--- src/rtl/fifo_rd_pkg.sv ---
// Shared types and constants for the FIFO read-side controller.
package fifo_rd_pkg;

  typedef enum logic [1:0] {
    IDLE  = 2'd0,
    DRAIN = 2'd1,
    FLUSH = 2'd2
  } rd_state_t;

  localparam int unsigned RD_COUNT_W = 16;

endpackage

--- src/rtl/fifo_reader_if.sv ---
// FIFO read handshake plus downstream valid/ready stream.
interface fifo_reader_if #(
  parameter int unsigned bits = 32
);

  logic            pndng;
  logic [bits-1:0] fifo_dout;
  logic            pop;
  logic            out_valid;
  logic [bits-1:0] out_data;
  logic            out_ready;

  modport master (
    input  pndng, fifo_dout, out_ready,
    output pop, out_valid, out_data
  );

  modport slave (
    output pndng, fifo_dout, out_ready,
    input  pop, out_valid, out_data
  );

endinterface

--- src/rtl/out_buf2.sv ---
// Two-entry FIFO-ordered valid/ready buffer; head entry drives rd_data.
module out_buf2 #(
  parameter int unsigned bits = 32
) (
  input  logic            clk,
  input  logic            rst,
  input  logic            wr_en,
  input  logic [bits-1:0] wr_data,
  output logic            rd_valid,
  output logic [bits-1:0] rd_data,
  input  logic            rd_ready,
  output logic [1:0]      occ
);

  logic [bits-1:0] ent0;
  logic [bits-1:0] ent1;
  logic            rd_en;

  assign rd_valid = (occ != 2'd0);
  assign rd_data  = ent0;
  assign rd_en    = rd_valid && rd_ready;

  // Entry shift/fill and occupancy tracking; ent0 is always the head.
  always_ff @(posedge clk) begin
    if (rst) begin
      occ  <= 2'd0;
      ent0 <= '0;
      ent1 <= '0;
    end else begin
      unique case ({wr_en, rd_en})
        2'b10: begin
          if (occ != 2'd2) begin
            if (occ == 2'd0) ent0 <= wr_data;
            else             ent1 <= wr_data;
            occ <= occ + 2'd1;
          end
        end
        2'b01: begin
          ent0 <= ent1;
          occ  <= occ - 2'd1;
        end
        2'b11: begin
          if (occ == 2'd1) begin
            ent0 <= wr_data;
          end else begin
            ent0 <= ent1;
            ent1 <= wr_data;
          end
        end
        default: ;
      endcase
    end
  end

endmodule

--- src/rtl/fifo_reader.sv ---
// Drains a programmed burst from fifo_flops and re-times it onto a valid/ready stream.
module fifo_reader
  import fifo_rd_pkg::*;
#(
  parameter  int unsigned bits      = 32,
  parameter  int unsigned max_burst = 16,
  localparam int unsigned BL_W      = $clog2(max_burst + 1)
) (
  input  logic                  clk,
  input  logic                  rst,
  fifo_reader_if.master         bus,
  input  logic                  start,
  input  logic [BL_W-1:0]       burst_len,
  output logic                  busy,
  output logic                  done,
  output logic [RD_COUNT_W-1:0] rd_count
);

  rd_state_t       state_q;
  rd_state_t       state_d;
  logic [BL_W-1:0] rem_q;
  logic [BL_W-1:0] rem_d;
  logic [BL_W-1:0] bl_clamped;
  logic            done_d;
  logic            pop_c;
  logic            xfer;
  logic [1:0]      occ;

  assign bl_clamped = (burst_len > BL_W'(max_burst)) ? BL_W'(max_burst) : burst_len;
  assign busy       = (state_q != IDLE);
  assign xfer       = bus.out_valid && bus.out_ready;
  assign bus.pop    = pop_c;

  out_buf2 #(.bits(bits)) u_buf (
    .clk      (clk),
    .rst      (rst),
    .wr_en    (pop_c),
    .wr_data  (bus.fifo_dout),
    .rd_valid (bus.out_valid),
    .rd_data  (bus.out_data),
    .rd_ready (bus.out_ready),
    .occ      (occ)
  );

  // State, remaining-word counter and done pulse registers.
  always_ff @(posedge clk) begin
    if (rst) begin
      state_q <= IDLE;
      rem_q   <= '0;
      done    <= 1'b0;
    end else begin
      state_q <= state_d;
      rem_q   <= rem_d;
      done    <= done_d;
    end
  end

  // Next-state, pop request and burst bookkeeping.
  always_comb begin
    state_d = state_q;
    rem_d   = rem_q;
    done_d  = 1'b0;
    pop_c   = 1'b0;
    unique case (state_q)
      IDLE: begin
        if (start) begin
          if (bl_clamped != '0) begin
            rem_d   = bl_clamped;
            state_d = DRAIN;
          end else begin
            state_d = FLUSH;
          end
        end
      end
      DRAIN: begin
        // Pop only with a word available, buffer room and burst words left.
        pop_c = !rst && bus.pndng && (occ < 2'd2) && (rem_q != '0);
        if (pop_c) begin
          rem_d = rem_q - BL_W'(1);
          if (rem_q == BL_W'(1)) state_d = FLUSH;
        end
      end
      FLUSH: begin
        if (occ == 2'd0) begin
          state_d = IDLE;
          done_d  = 1'b1;
        end
      end
      default: state_d = IDLE;
    endcase
  end

  // Downstream delivery counter; wraps naturally at its width.
  always_ff @(posedge clk) begin
    if (rst)       rd_count <= '0;
    else if (xfer) rd_count <= rd_count + RD_COUNT_W'(1);
  end

endmodule

--- src/flat_wrapper.sv ---
// flat-port wrapper written by rule: the top's interface ports become plain ports
module fifo_reader_flat import fifo_rd_pkg::*;
#(
  parameter  int unsigned bits      = 32,
  parameter  int unsigned max_burst = 16,
  localparam int unsigned BL_W      = $clog2(max_burst + 1)
)
  (clk, rst, start, burst_len, busy, done, rd_count, bus_pndng, bus_fifo_dout, bus_out_ready, bus_pop, bus_out_valid, bus_out_data);
  fifo_reader_if #(.bits(bits)) bus_i ();
  input  logic clk;
  input  logic rst;
  input  logic start;
  input  logic [BL_W-1:0] burst_len;
  output logic busy;
  output logic done;
  output logic [RD_COUNT_W-1:0] rd_count;
  input wire logic [$bits(bus_i.pndng)-1:0] bus_pndng;
  input wire logic [$bits(bus_i.fifo_dout)-1:0] bus_fifo_dout;
  input wire logic [$bits(bus_i.out_ready)-1:0] bus_out_ready;
  output wire logic [$bits(bus_i.pop)-1:0] bus_pop;
  output wire logic [$bits(bus_i.out_valid)-1:0] bus_out_valid;
  output wire logic [$bits(bus_i.out_data)-1:0] bus_out_data;
  assign bus_i.pndng = bus_pndng;
  assign bus_i.fifo_dout = bus_fifo_dout;
  assign bus_i.out_ready = bus_out_ready;
  assign bus_pop = bus_i.pop;
  assign bus_out_valid = bus_i.out_valid;
  assign bus_out_data = bus_i.out_data;
  fifo_reader #(.bits(bits), .max_burst(max_burst)) u_core (.clk(clk), .rst(rst), .bus(bus_i), .start(start), .burst_len(burst_len), .busy(busy), .done(done), .rd_count(rd_count));
endmodule
--- config.mk ---
export PLATFORM = ihp-sg13g2
export DESIGN_NAME = fifo_reader_flat
export DESIGN_NICKNAME = d
export VERILOG_FILES = /design/src/rtl/fifo_rd_pkg.sv /design/src/rtl/fifo_reader_if.sv /design/src/rtl/out_buf2.sv /design/src/rtl/fifo_reader.sv /design/src/flat_wrapper.sv
export SDC_FILE = /design/constraint.sdc
export NUM_CORES = 1
export LEC_CHECK = 0
export ABC_AREA = 1
export BUFFER_PORTS_ARGS = -buffer_cell sg13g2_buf_4
export CAP_MARGIN = 20
export CORE_MARGIN = 20
export CORE_UTILIZATION = 55
export DETAILED_ROUTE_END_ITERATION = 10
export GPL_ROUTABILITY_DRIVEN = 0
export PLACE_DENSITY = 0.8
export SLEW_MARGIN = 15
export SYNTH_ARGS = -nofsm -noshare
export SYNTH_HDL_FRONTEND = slang
export SYNTH_HIERARCHICAL = 1
export SYNTH_SLANG_ARGS = --single-unit
export TNS_END_PERCENT = 1
--- constraint.sdc ---
create_clock -name clk -period 1.65 [get_ports clk]
set_input_delay 0.33 -clock clk [delete_from_list [all_inputs] [get_ports clk]]
set_output_delay 0.33 -clock clk [all_outputs]
set_load 0.02 [all_outputs]
# Yosys cells after proc, flatten, opt, wreduce, memory -nomap -nowiden
# Index checks and enable logic that the tools add are counted.
[op_classes]
n_addsub = 4
n_mul = 0
div_mod_pow = 0
n_lt_le_gt_ge = 2
n_eq_ne = 17
shift = 0
n_mux = 23
n_bitwise = 1
n_reduce_logical = 21
[op_table]
columns = ["operator", "n"]
rows = [
  ["$mux W32", 6],
  ["$pmux W32 S3", 1],
  ["$pmux W32 S2", 1],
  ["$mux W5", 4],
  ["$add A16 B1 Y16 const B", 1],
  ["$mux W2", 6],
  ["$reduce_and A4 Y1", 3],
  ["$ne A2 B1 Y1 const B", 5],
  ["$ne A2 B2 Y1 const B", 5],
  ["$pmux W5 S2", 1],
  ["$reduce_bool A2 Y1", 5],
  ["$reduce_bool A5 Y1", 2],
  ["$eq A2 B1 Y1 const B", 3],
  ["$eq A2 B2 Y1 const B", 3],
  ["$pmux W2 S3", 1],
  ["$eq A5 B1 Y1 const B", 1],
  ["$gt A5 B5 Y1 const B", 1],
  ["$sub A5 B1 Y5 const B", 1],
  ["$logic_and A1 B1 Y1", 4],
  ["$logic_not A2 Y1", 2],
  ["$pmux W2 S2", 1],
  ["$reduce_and A3 Y1", 1],
  ["$reduce_bool A3 Y1", 1],
  ["$add A2 B1 Y2 const B", 1],
  ["other kinds (7)", 8],
]
[word_totals]
regBits = 90
latch_bits = 0
ramBits = 0
romBits = 0
output_inout_bits = 52
elab_cells = 75
memories = 0

# Longest topological paths before layout
# Gate-level depths: netlist of the first run.
[logic_depth]
depth_word = 8
mapped_depth = 12
ltp_nobuf = 12

# Modules after synthesis
# Netlist of the first run, hierarchy kept.
[modules_own_cells]
columns = ["mod", "instances", "cells_each", "area_each_um2", "seq_area_each_um2"]
rows = [
  ["out_buf2", 1, 415, 6559.1, 3233.3],
  ["fifo_reader", 1, 157, 2300.5, 1175.7],
]

# Worst setup path before layout of the first run
# OpenSTA, ideal clock, no wires.
[synth_path]
kind = "input to register"
startpoint = "input rst"
endpoint = "register u_core.u_buf.ent0[0] (netlist: u_core/u_buf/rd_data[0])"
setup_time_ns = 0.120
t_arrival_ns = 1.427
required_time_ns = 1.530
path_slack_ns = 0.103
path_stages = 10
path_buffers = 2
cell_sequence = "buf_1 nor2_1 nand3_1 nor2b_1 nand2_2 nor2b_2 buf_8 nor2b_1 nor2_1 nor2_1"
[synth_via]
elab_chain_len = 8
[synth_lines]
columns = ["item", "line", "text"]
rows = [
  ["start, declared", "flat_wrapper.sv:11", "input logic rst;"],
  ["$logic_not A1 Y1 *", "fifo_reader.sv:77", "pop_c = !rst && bus.pndng && (occ < 2'd2) && (rem_q != '0);"],
  ["$logic_and A1 B1 Y1 * (3 in a row)", "fifo_reader.sv:77", ""],
  ["$mux W1 *", "fifo_reader.sv:64", "unique case (state_q)"],
  ["named net bus_pop", "flat_wrapper.sv:20", "output wire logic [$bits(bus_i.pop)-1:0] bus_pop;"],
  ["$eq A2 B2 Y1 or $eq A2 B1 Y1 (tied branches)", "out_buf2.sv:30", "unique case ({wr_en, rd_en})"],
  ["$ne A2 B1 Y1 (no source line) (tied with other cells)", "-", ""],
  ["$reduce_and A3 Y1 (no source line)", "-", ""],
  ["end signal, assigned", "out_buf2.sv:33", "if (occ == 2'd0) ent0 <= wr_data;"],
  ["end signal, assigned", "out_buf2.sv:39", "ent0 <= ent1;"],
  ["end signal, assigned", "out_buf2.sv:44", "ent0 <= wr_data;"],
  ["end, declared", "out_buf2.sv:15", "logic [bits-1:0] ent0;"],
]
# The timed path passes the listed nets; every way through them passes the cells marked *.
# A chain may end at the register's enable or synchronous reset.

# Final worst setup path of the first run
[layout_path]
startpoint = "register u_core.u_buf.occ[0]"
endpoint = "register u_core.rd_count[13]"
[layout_via]
elab_chain_len = 2
[layout_lines]
columns = ["item", "line", "text"]
rows = [
  ["start, declared", "out_buf2.sv:12", "output logic [1:0] occ"],
  ["start signal, assigned", "out_buf2.sv:35", "occ <= occ + 2'd1;"],
  ["start signal, assigned", "out_buf2.sv:40", "occ <= occ - 2'd1;"],
  ["$reduce_bool A2 Y1", "out_buf2.sv:19", "assign rd_valid = (occ != 2'd0);"],
  ["$logic_and A1 B1 Y1", "fifo_reader.sv:31", "assign xfer = bus.out_valid && bus.out_ready;"],
  ["end signal, assigned", "fifo_reader.sv:96", "else if (xfer) rd_count <= rd_count + RD_COUNT_W'(1);"],
  ["end, declared", "fifo_reader.sv:16", "output logic [RD_COUNT_W-1:0] rd_count"],
]
# No other way between the ends.

==> metrics.md, run 1 <==
| Metric | Value |
|---|---|
| HP Start | rst |
| Vias post-DR | about 4200 |
| Fin crit share | 93.2% |
| Vias per std cell | 5.17 |
| Final ANT Viol Nets | 0 |
| Crit. End Element | flop |
| Failing checks | fanout limit |
| Final number of max-transition violations | 0 |
| Synth cell count leaders | nor2_1, dfrbpq_1, nand3_1, nor3_1, o21ai_1 |
| Die extent in x | 167 microns |
| Core area | 15300 sq um |
| Measured slew at the worst slew-check pin | 235 ps |
| Grt total ovfl | 0 |
| Worst R2R Start | u_core/u_buf/occ[0] |
| Cell Area, Synth | 8860 sq um |
| Layout cell share with drive strength beyond 1 | between 20% and 30% |
| Total routed wirelength | 16.9 mm |
| Crit-path cells | nor2_2 -> inv_2 -> nand2_2 -> inv_1 -> nand4_1 -> nor3_2 -> nand4_1 -> nor3_2 -> buf_1 -> nor2_1 -> nor3_1 |
| Worst Path Arrival | 1750 ps |
| Overall routing resource usage | roughly 8.3% |
| CP max stage cell | dfrbpq_2 |
| GRT busiest layer | Metal2 |
| Sequential fraction of the synthesis area | 49.8% |
| Clock Root Buffer | buf_4 |
| Final setup viols | 0 |
| Number of global-route vias before repair | 4413 |
| Crit Path Max Fanout | 8 |
| Peak supply drop | 10.8 mV |
| CTS max path bufs | 2 |
| Top-count cell post-synth | nor2_1 |
| Synth-to-layout area growth | 27.4% |
| Max_slew headroom | between 90% and 100% |
| Residual DRC | 0 |
| Antenna diodes | 0 |
| RR Endpoint | u_core/rd_count[13] |
| Synth warn | 5 |
| GR Layer Usage Metal4 | less than 1% |
| Hold path endpoint | u_core/u_buf/occ[1] |
| Clk sinks | 90 |
| CTS tree | built |
| Drt first pass iters | 4 |
| Yosys top cell area share | about half |
| Post-Synthesis Cells | 572 |
| Largest cells by area after synthesis | dfrbpq_1, nor2_1, nand3_1, nand2_2, nor3_1 |
| Static Leakage | ~320 nW |
| Metal3 Use GR | 13.1% |
| Critical path class | reg -> reg |
| N_taps | 0 |
| Status | complete, but fails checks |
| Worst endpoint required time | 1860 ps |
| Final hold vios | 0 |
| Clock latency on the worst-skew pair | 340 ps |
| Fin nets | 856 |
| Initial antenna violation count | 0 |
| Average wire per standard cell | 20.6 microns |
| Initial Util | between 50 and 60% |
| Post-synthesis register bit count | 90 |
| Startpoint Class | flop |
| Top_reg_cell synth | dfrbpq_1 |
| Die Ht | 167 microns |
| Pwr per Cell Area | 526 nW/um^2 |
| R2R setup slack | 110 ps |
| Largest net degree at the start of global routing | 17 |
| Post-layout minimum cycle time | 1540 ps |
| Rows | 32 |
| H-tree depth | 4 |
| First-pass GRT wire length | about 27 mm |
| Total buffers and inverters traversed by the critical path | 3 |
| Peak Freq | 0.650 GHz |
| Power Total | between 0.005 and 0.006 W |
| Post-DP HPWL | 13.6 mm |
| Fillcell total | around 700 |
| Mean Syn Cell Area | 15.5 sq um |
| Crit path max-delay family | simple AND/OR/NAND/NOR gates |
| FF-to-FF path depth | 11 |
| Max incr delay on CP | between 200 and 250 ps |
| Clk_skew | 2.32 ps |
| I/O Pins | 94 |
| Post-route setup TNS | 0 ps |
| Metal2 GRT Util | 21.2% |
| HP Class | in -> reg |
| Largest area contributor in the netlist | dfrbpq_1 |
| Max-capacitance violation count | 0 |
| Iter 0 DRT Violations | 246 |
| Max-fanout violation count | 1 |
| Clk pin slew, worst setup/hold paths | 40 ps |
| IO Port Bufs | 93 |
| Num CTS Buffers | 17 |
| Cells on Worst Hold Path | 2 |
| Netlist cell types | 27 |
| Die area | 27900 sq um |
[area by class of cell]
cell class,count,area (sq um),share of cell area (%)
sequential,90,4410,39.1
clock buffer,17,392,3.47
clock inverter,6,32.7,0.289
tie,90,653,5.79
multi-input combinational,423,3720,33.0
inverter,26,151,1.33
timing repair buffer,166,1930,17.1
[power by group]
group          internal, W  switching (W)  total, W
Sequential         0.00331       0.000113   0.00342
Clock             0.000742       0.000550   0.00129
Combinational     0.000555       0.000674   0.00123
[state kept, by name, indices dropped and copies added, names as in the netlist]
name / cells
u_core/rd_count: 16
u_core/u_buf/occ: 2
u_core/rem_q: 5
u_core/u_buf/rd_data: 32
u_core/done: 1
u_core/state_q: 2
u_core/u_buf/ent1: 32
[layer usage]
metal	vias up	wire, microns
Metal5	-	0
Metal1	2327	-
Metal3	58	7270
Metal2	1844	9380
Metal4	0	210
[worst reg2reg max path: cells and delay by family, from the launching register on]
| kind | cells | stage delay [ps] |
|---|---|---|
| buffers and inverters | 3 | 240 |
| AND/OR/NAND/NOR | 8 | 940 |
| flip-flops | 1 | 230 |
[timing repair]
item,in CTS,in global routing
setup buffers,1,7
resized for setup,0,5
hold buffers,0,0
pin swaps,0,5
endpoints found under the setup margin,1,28
[metrics by stage]
step	utilization (%)	cell area, sq um	instances	hold WS, ps	setup WS [ps]
final	73.7	11300	818	138	112
after CTS	73.2	11200	811	127	4.99
after global routing	73.7	11300	818	108	-23.7
after floorplan	-	9500	660	285	103
after global placement	70.4	10800	787	294	53.5
after detailed placement	70.4	10800	787	297	6.51
[cell families after synthesis]
group,count (synthesis),share of synthesized area [%]
buffers and inverters,57,8.15
and+or+nand+nor,364,35.6
other,2,0.164
DFF,90,49.8
xor gates and xnor gates,3,0.492
AOI/OAI and AO/OA,56,5.83
[worst max-delay path by stage]
stage                        startpoint                       to  slack, ps  cells after the start
floorplan                           rst  u_core/u_buf/rd_data[0]        100                     10
global placement    u_core/u_buf/occ[0]      u_core/rd_count[15]         50                     11
detailed placement  u_core/u_buf/occ[0]      u_core/rd_count[15]          7                     11
CTS                     u_core/rem_q[1]                  bus_pop          5                      6
global route        u_core/u_buf/occ[0]      u_core/rd_count[13]        -20                     11
finish              u_core/u_buf/occ[0]      u_core/rd_count[13]        110                     11
[layout by cell type, fill, tap and decap left out, types with 2 or more instances in the layout]
master / n
nor2_1: 160
buf_4: 94
tiehi: 90
dfrbpq_1: 89
buf_1: 62
nand3_1: 43
nor3_1: 42
o21ai_1: 41
nand2_2: 35
nor2b_1: 35
inv_1: 29
nand2_1: 23
buf_8: 18
nor3_2: 14
a21oi_1: 10
buf_2: 9
a22oi_1: 5
nor2_2: 3
nor2b_2: 3
xnor2_1: 3
nand4_1: 2
and2_1: 2
inv_2: 2
No activity file was read; power rests on OpenSTA's default activity.
==> run 2, diff against run 1 <==
- CAP_MARGIN: 20 -> unset
- CORE_UTILIZATION: 55 -> 30
- PLACE_DENSITY: 0.8 -> unset
==> run 2 against run 1 <==
Net effect: cell count down 0.98%; sequential share of layout area fell by 1.3 points; die area up 61%; critical endpoint is now bus_pop; critical path type is now reg -> out; largest power group unchanged; clock power grew 67%; fmax up 2.6%; wire length grew 5.5%; global-route usage decreased by 2.9 points; the flow still finishes with violations (fanout limit); non-clock buffer count down 8; highest routed layer unchanged; worst setup slack gained 38 ps.
==> metrics.md, run 2 (synthesis results as in run 1) <==
| Metric | Value |
|---|---|
| Clk_skew | 3.54 ps (+1.22 ps) |
| Wl on Metal2 | 9.47 mm (+0.97%) |
| Static Leakage | 1110 nW (+250%) |
| Vias per std cell | 5.00 (-3.3%) |
| Vias post-DR | 4049 (-4.3%) |
| Most used cell, CP | buf_1 |
| Critical path class | reg -> out |
| Worst endpoint required time | 1320 ps (-540 ps) |
| Iter 0 DRT Violations | 162 (-34%) |
| Sequential cell fraction of total power | 50.0% (-7.6 points) |
| Final hold vios | 0 (unchanged) |
| Layout cell share with drive strength beyond 1 | 23.0% (+0.84 points) |
| Largest net degree at the start of global routing | 17 (unchanged) |
| CTS tree | built |
| Num CTS Buffers | 17 (unchanged) |
| Die Ht | 212 microns (+27%) |
| Post-DP HPWL | 14.2 mm (+4.2%) |
| Combinational Power Share | 18.5% (-2.2 points) |
| Worst Path Arrival | 1170 ps (-580 ps) |
| Power Total | 0.00683 W (+15%) |
| Core area | 28500 sq um (+86%) |
| Clk pin slew, worst setup/hold paths | 30 ps (about the same) |
| Sw Ratio | 21.5% (-0.97 points) |
| Clock Root Buffer | buf_8 |
| Peak Freq | 0.667 GHz (+2.6%) |
| Cells on Worst Hold Path | 3 (+1) |
| Failing checks | fanout limit |
| Drt first pass iters | 4 (unchanged) |
| Status | complete, but fails checks |
| Hold_buf cts | 0 (unchanged) |
| Rows | 44 (+38%) |
| Overall routing resource usage | 5.43% (-2.9 points) |
| Pwr per Cell Area | 585 nW/um^2 (+11%) |
| Fin nets | 848 (-0.93%) |
| Clk sinks | 90 (unchanged) |
| Initial Util | 31.1% (-27 points) |
| Clock latency on the worst-skew pair | 300 ps (-40 ps) |
| Crit Path Max Fanout | 6 (-2) |
| H-tree depth | 4 (unchanged) |
| Int Pwr | 0.00536 W (+16%) |
| Fin crit share | 90.9% (-2.3 points) |
| Final number of max-transition violations | 0 (unchanged) |
| FF-to-FF path depth | 11 (unchanged) |
| Fillcell total | 1821 (+150%) |
| Post-layout minimum cycle time | 1500 ps (-38.5 ps) |
| Leading cell type in the layout, fill and taps excluded | nor2_1 |
| Die area | 44900 sq um (+61%) |
| Crit-path cells | buf_1 -> nor2_1 -> nand3_1 -> nor2b_2 -> buf_1 -> buf_4 |
| Max-capacitance violation count | 0 (unchanged) |
| WL Metal4 | 141 microns (-33%) |
| First-pass GRT wire length | 27.5 mm (about the same) |
| Worst path depth | 6 (-5) |
| Crit path max-delay family | buffers and inverters |
| Most frequent cells in the layout | nor2_1, buf_4, tiehi, dfrbpq_1, buf_1 |
| Synth-to-layout area growth | 31.8% |
| Die extent in x | 212 microns (+27%) |
| Peak supply drop | 9.95 mV (-8.0%) |
| Max_slew headroom | 89.1% (-1.6 points) |
| Crit. End Element | output port |
| Grt total ovfl | 0 (unchanged) |
| CTS max path bufs | 2 (unchanged) |
| Final core occ | 41.0% (-33 points) |
| HP Class | in -> reg |
| I/O Pins | 94 (unchanged) |
| Total buffers and inverters traversed by the critical path | 3 (unchanged) |
| IO Port Bufs | 93 (unchanged) |
| Number of global-route vias before repair | 4359 (-1.2%) |
| Clock power share | 31.5% (+9.7 points) |
| Final ANT Viol Nets | 0 (unchanged) |
| Antenna diodes | 0 (unchanged) |
| Total routed wirelength | 17.8 mm (+5.5%) |
| Measured slew at the worst slew-check pin | 274 ps (+39.2 ps) |
| Initial antenna violation count | 0 (unchanged) |
| Final setup viols | 0 (unchanged) |
| Max incr delay on CP | 210 ps (-20 ps) |
| Startpoint Class | flop |
| Sw Pwr | 0.00147 W (+10%) |
| CP max stage cell | dfrbpq_2 |
| Average wire per standard cell | 22.0 microns (+6.6%) |
| N_taps | 0 (unchanged) |
| Metal3 wire len | 8.18 mm (+13%) |
| Residual DRC | 0 (unchanged) |
| Max-fanout violation count | 1 (unchanged) |
## run 2: power by group through the flow
stage / logic (W) / registers (W) / clock network (W)
finish: 0.00127 / 0.00341 / 0.00215
global route: 0.00140 / 0.00344 / 0.00230
CTS: 0.00128 / 0.00342 / 0.00222
detailed placement: 0.00128 / 0.00345 / 0
global placement: 0.00127 / 0.00344 / 0
floorplan: 0.000760 / 0.00352 / 0
## run 2: area by class of cell
class / instances / area, sq um / area share [%]
flip-flops and latches: 90 / 4410 / 37.8
multi-input cells: 423 / 3720 / 31.8
repair buffers: 158 / 1960 / 16.8
clock buffers: 17 / 749 / 6.42
tie cells: 90 / 653 / 5.60
inverters: 26 / 151 / 1.29
clock inverters: 6 / 32.7 / 0.280
## run 2: path summary, 6_finish.rpt
path                              from                    end  slack [ps]
hold reg to reg   u_core/u_buf/ent1[2]   u_core/u_buf/ent1[2]         310
hold / removal       bus_fifo_dout[26]  u_core/u_buf/ent1[26]         230
setup reg to reg   u_core/u_buf/occ[1]    u_core/rd_count[15]         160
setup / recovery   u_core/u_buf/occ[1]                bus_pop         150
## run 2: timing repair
action                     in CTS  in global routing
gates resized for setup         1                  1
pin swaps                       0                  2
hold endpoints to repair        0                  0
setup endpoints to repair       1                  3
setup buffers                   0                  4
## run 2: stage by stage
| stage | instance area (sq um) | hold WS (ps) | worst slack (ps) | cells | setup TNS, ps |
|---|---|---|---|---|---|
| finish | 11700 | 229 | 151 | 810 | 0 |
| global route | 11700 | 192 | -0.869 | 810 | -0.869 |
| CTS | 11600 | 206 | 43.3 | 806 | 0 |
| detailed placement | 10900 | 297 | 15.3 | 783 | 0 |
| global placement | 10900 | 295 | 57.6 | 783 | 0 |
| floorplan | 9500 | 285 | 103 | 660 | 0 |
## run 2: layer usage
metal | track usage, % | part of all wire [%] | vias to the layer above
Metal3 | 9.35 | 46 | 20
Metal1 | - | - | 2308
Metal5 | 0 | 0 | -
Metal2 | 12.7 | 53 | 1721
Metal4 | 0 | 0.79 | 0
## run 2: worst register-to-register path: cells and delay by family, from the launching register on
| kind | cells | stage delay [ps] |
|---|---|---|
| DFF | 1 | 220 |
| buffers and inverters | 2 | 130 |
| and+or+nand+nor | 9 | 1020 |
==> run 3, diff against run 2 <==
- BUFFER_PORTS_ARGS: -buffer_cell sg13g2_buf_4 -> unset
- DONT_BUFFER_PORTS: unset -> 1
==> run 3 against run 2 <==
Net effect: the flow still finishes with violations (fanout limit); critical path type unchanged; via count is 6.6% lower; count of clock-buffer cells in the layout stayed put; critical path depth is 1 lower; largest cell class unchanged; cell count is 12% lower; core utilization is 5.0 points lower; first-iteration DRC count is 13% lower; sequential share of layout area is 5.2 points higher; clock skew is 8.3 ps higher; combinational power is 35% lower.
==> metrics.md, run 3 (synthesis results as in run 1) <==
| Metric | Value |
|---|---|
| HP Class | in -> reg |
| Final WS setup | 168 ps (+17.0 ps) |
| Die Ht | 212 microns (unchanged) |
| Fin crit share | 89.8% (-1.0 points) |
| Final hold vios | 0 (unchanged) |
| Crit. End Element | output port |
| Sequential cell area | 4410 sq um (about the same) |
| Most frequent cells in the layout | nor2_1, dfrbpq_1, tiehi, nand3_1, nor3_1 |
| Final core occ | 35.9% (-5.0 points) |
| Fillcell total | 1848 (+1.5%) |
| Core area | 28500 sq um (unchanged) |
| Vias per std cell | 5.33 (+6.7%) |
| I/O Pins | 94 (unchanged) |
| Peak Freq | 0.675 GHz (+1.1%) |
| N_taps | 0 (unchanged) |
| Layout cell share with drive strength beyond 1 | 13.0% (-10 points) |
| Clock Root Buffer | buf_8 |
| CTS tree | built |
| Synth-to-layout area growth | 15.6% |
| Pwr per Cell Area | 636 nW/um^2 (+8.7%) |
| Post-route cell area | 10200 sq um (-12%) |
| Final setup viols | 0 (unchanged) |
| Max-fanout violation count | 1 (unchanged) |
| Area of placed instances | 9460 sq um (-13%) |
| Worst Path Arrival | 1150 ps (-20 ps) |
| Pre-CTS setup slack | 74.4 ps (+59.1 ps) |
| Leading cell type in the layout, fill and taps excluded | nor2_1 |
| Antenna diodes | 0 (unchanged) |
| IO Port Bufs | 0 (-100%) |
| Rows | 44 (unchanged) |
| Placed Cells incl. Taps | 686 (-12%) |
| Critical path class | reg -> out |
| Worst endpoint required time | 1320 ps (about the same) |
| H-tree depth | 4 (unchanged) |
| Failing checks | fanout limit |
| Top routing layer in use | Metal4 |
| Post-DP HPWL | 13.5 mm (-4.9%) |
| Initial Util | 31.1% (unchanged) |
| First-pass GRT wire length | 26.7 mm (-2.8%) |
| Die extent in x | 212 microns (unchanged) |
| Num CTS Buffers | 17 (unchanged) |
| Max-capacitance violation count | 0 (unchanged) |
| Post-route non-filler standard cell count | 709 (-12%) |
| Peak supply drop | 12.5 mV (+26%) |
| Multi-input gate area | 3720 sq um (unchanged) |
| Startpoint Class | flop |
| Fin nets | 747 (-12%) |
| Overall routing resource usage | 5.38% (-0.048 points) |
| Metal3 wire len | 7.97 mm (-2.5%) |
| Max_slew headroom | 90.6% (+1.5 points) |
| Total routed wirelength | 17.2 mm (-3.0%) |
| Final number of max-transition violations | 0 (unchanged) |
| Number of global-route vias before repair | 3876 (-11%) |
| CTS max path bufs | 2 (unchanged) |
| Residual DRC | 0 (unchanged) |
| RSZ-0062 raised after global routing | no |
| Grt total ovfl | 0 (unchanged) |
| Clk sinks | 90 (unchanged) |
| Iter 0 DRT Violations | 141 (-13%) |
| Clk_skew | 11.9 ps (+8.35 ps) |
| Post-CTS setup buffers | 0 (unchanged) |
| Static Leakage | 1180 nW (+6.2%) |
| Largest net degree at the start of global routing | 53 (+36) |
| Post-layout minimum cycle time | 1480 ps (-17.0 ps) |
| Status | complete, but fails checks |
| Initial antenna violation count | 0 (unchanged) |
| Final ANT Viol Nets | 0 (unchanged) |
| Average wire per standard cell | 24.3 microns (+11%) |
| Measured slew at the worst slew-check pin | 236 ps (-38.8 ps) |
| Wl on Metal2 | 9.20 mm (-2.8%) |
| WL Metal4 | 74 microns (-48%) |
| Die area | 44900 sq um (unchanged) |
| Drt first pass iters | 4 (unchanged) |
| Post-route setup TNS | 0 ps (unchanged) |
| Vias post-DR | 3781 (-6.6%) |
| Clk pin slew, worst setup/hold paths | 30 ps (about the same) |
| Crit Path Max Fanout | 7 (+1) |
| Clock latency on the worst-skew pair | 310 ps (about the same) |
run 3: cell count changes in the layout (fill, tap and decap cells not counted), sizes merged:
cell / before / now
buf: 175 / 74
run 3: where the power goes:
part           switching [W]  internal, W
Clock               0.000692      0.00146
Sequential          0.000225      0.00331
Combinational       0.000478     0.000345
Total                0.00140      0.00512
run 3: final cells by class:
class / instances / area share, %
Clock inverter: 6 / 0.319
Tie cell: 90 / 6.38
Sequential cell: 90 / 43.0
Inverter: 26 / 1.47
Timing Repair Buffer: 57 / 5.21
Clock buffer: 17 / 7.31
Multi-Input combinational cell: 423 / 36.3
run 3: per-stage QoR:
step	hold slack (ps)	power [W]
global route	52.3	0.00680
finish	87.5	0.00652
global placement	295	0.00440
CTS	86.0	0.00659
floorplan	285	0.00428
detailed placement	296	0.00441
run 3: path summary, 6_finish.rpt:
path	slack (ps)	cells past startpoint	end	start
max reg2reg	180	11	u_core/u_buf/rd_data[10]	u_core/rem_q[1]
max	170	5	bus_pop	u_core/u_buf/occ[1]
min	90	1	u_core/rd_count[0]	rst
min reg2reg	300	2	u_core/u_buf/ent1[22]	u_core/u_buf/ent1[22]
run 3: critical path, stage by stage (launching register included):
cell      delay [ps]
dfrbpq_1         180
buf_1            140
nor2_1            90
nand3_1          120
nor2b_2          130
buf_1            190
run 3: routing by layer:
layer,track usage [%],up-vias
Metal1,-,2113
Metal2,13.1,1645
Metal3,8.86,23
Metal4,0,0
Metal5,0,-
run 3: repair_timing:
action / in CTS / in global routing
endpoints found under the setup margin: 0 / 30
hold buffers: 0 / 0
resized for setup: 0 / 2
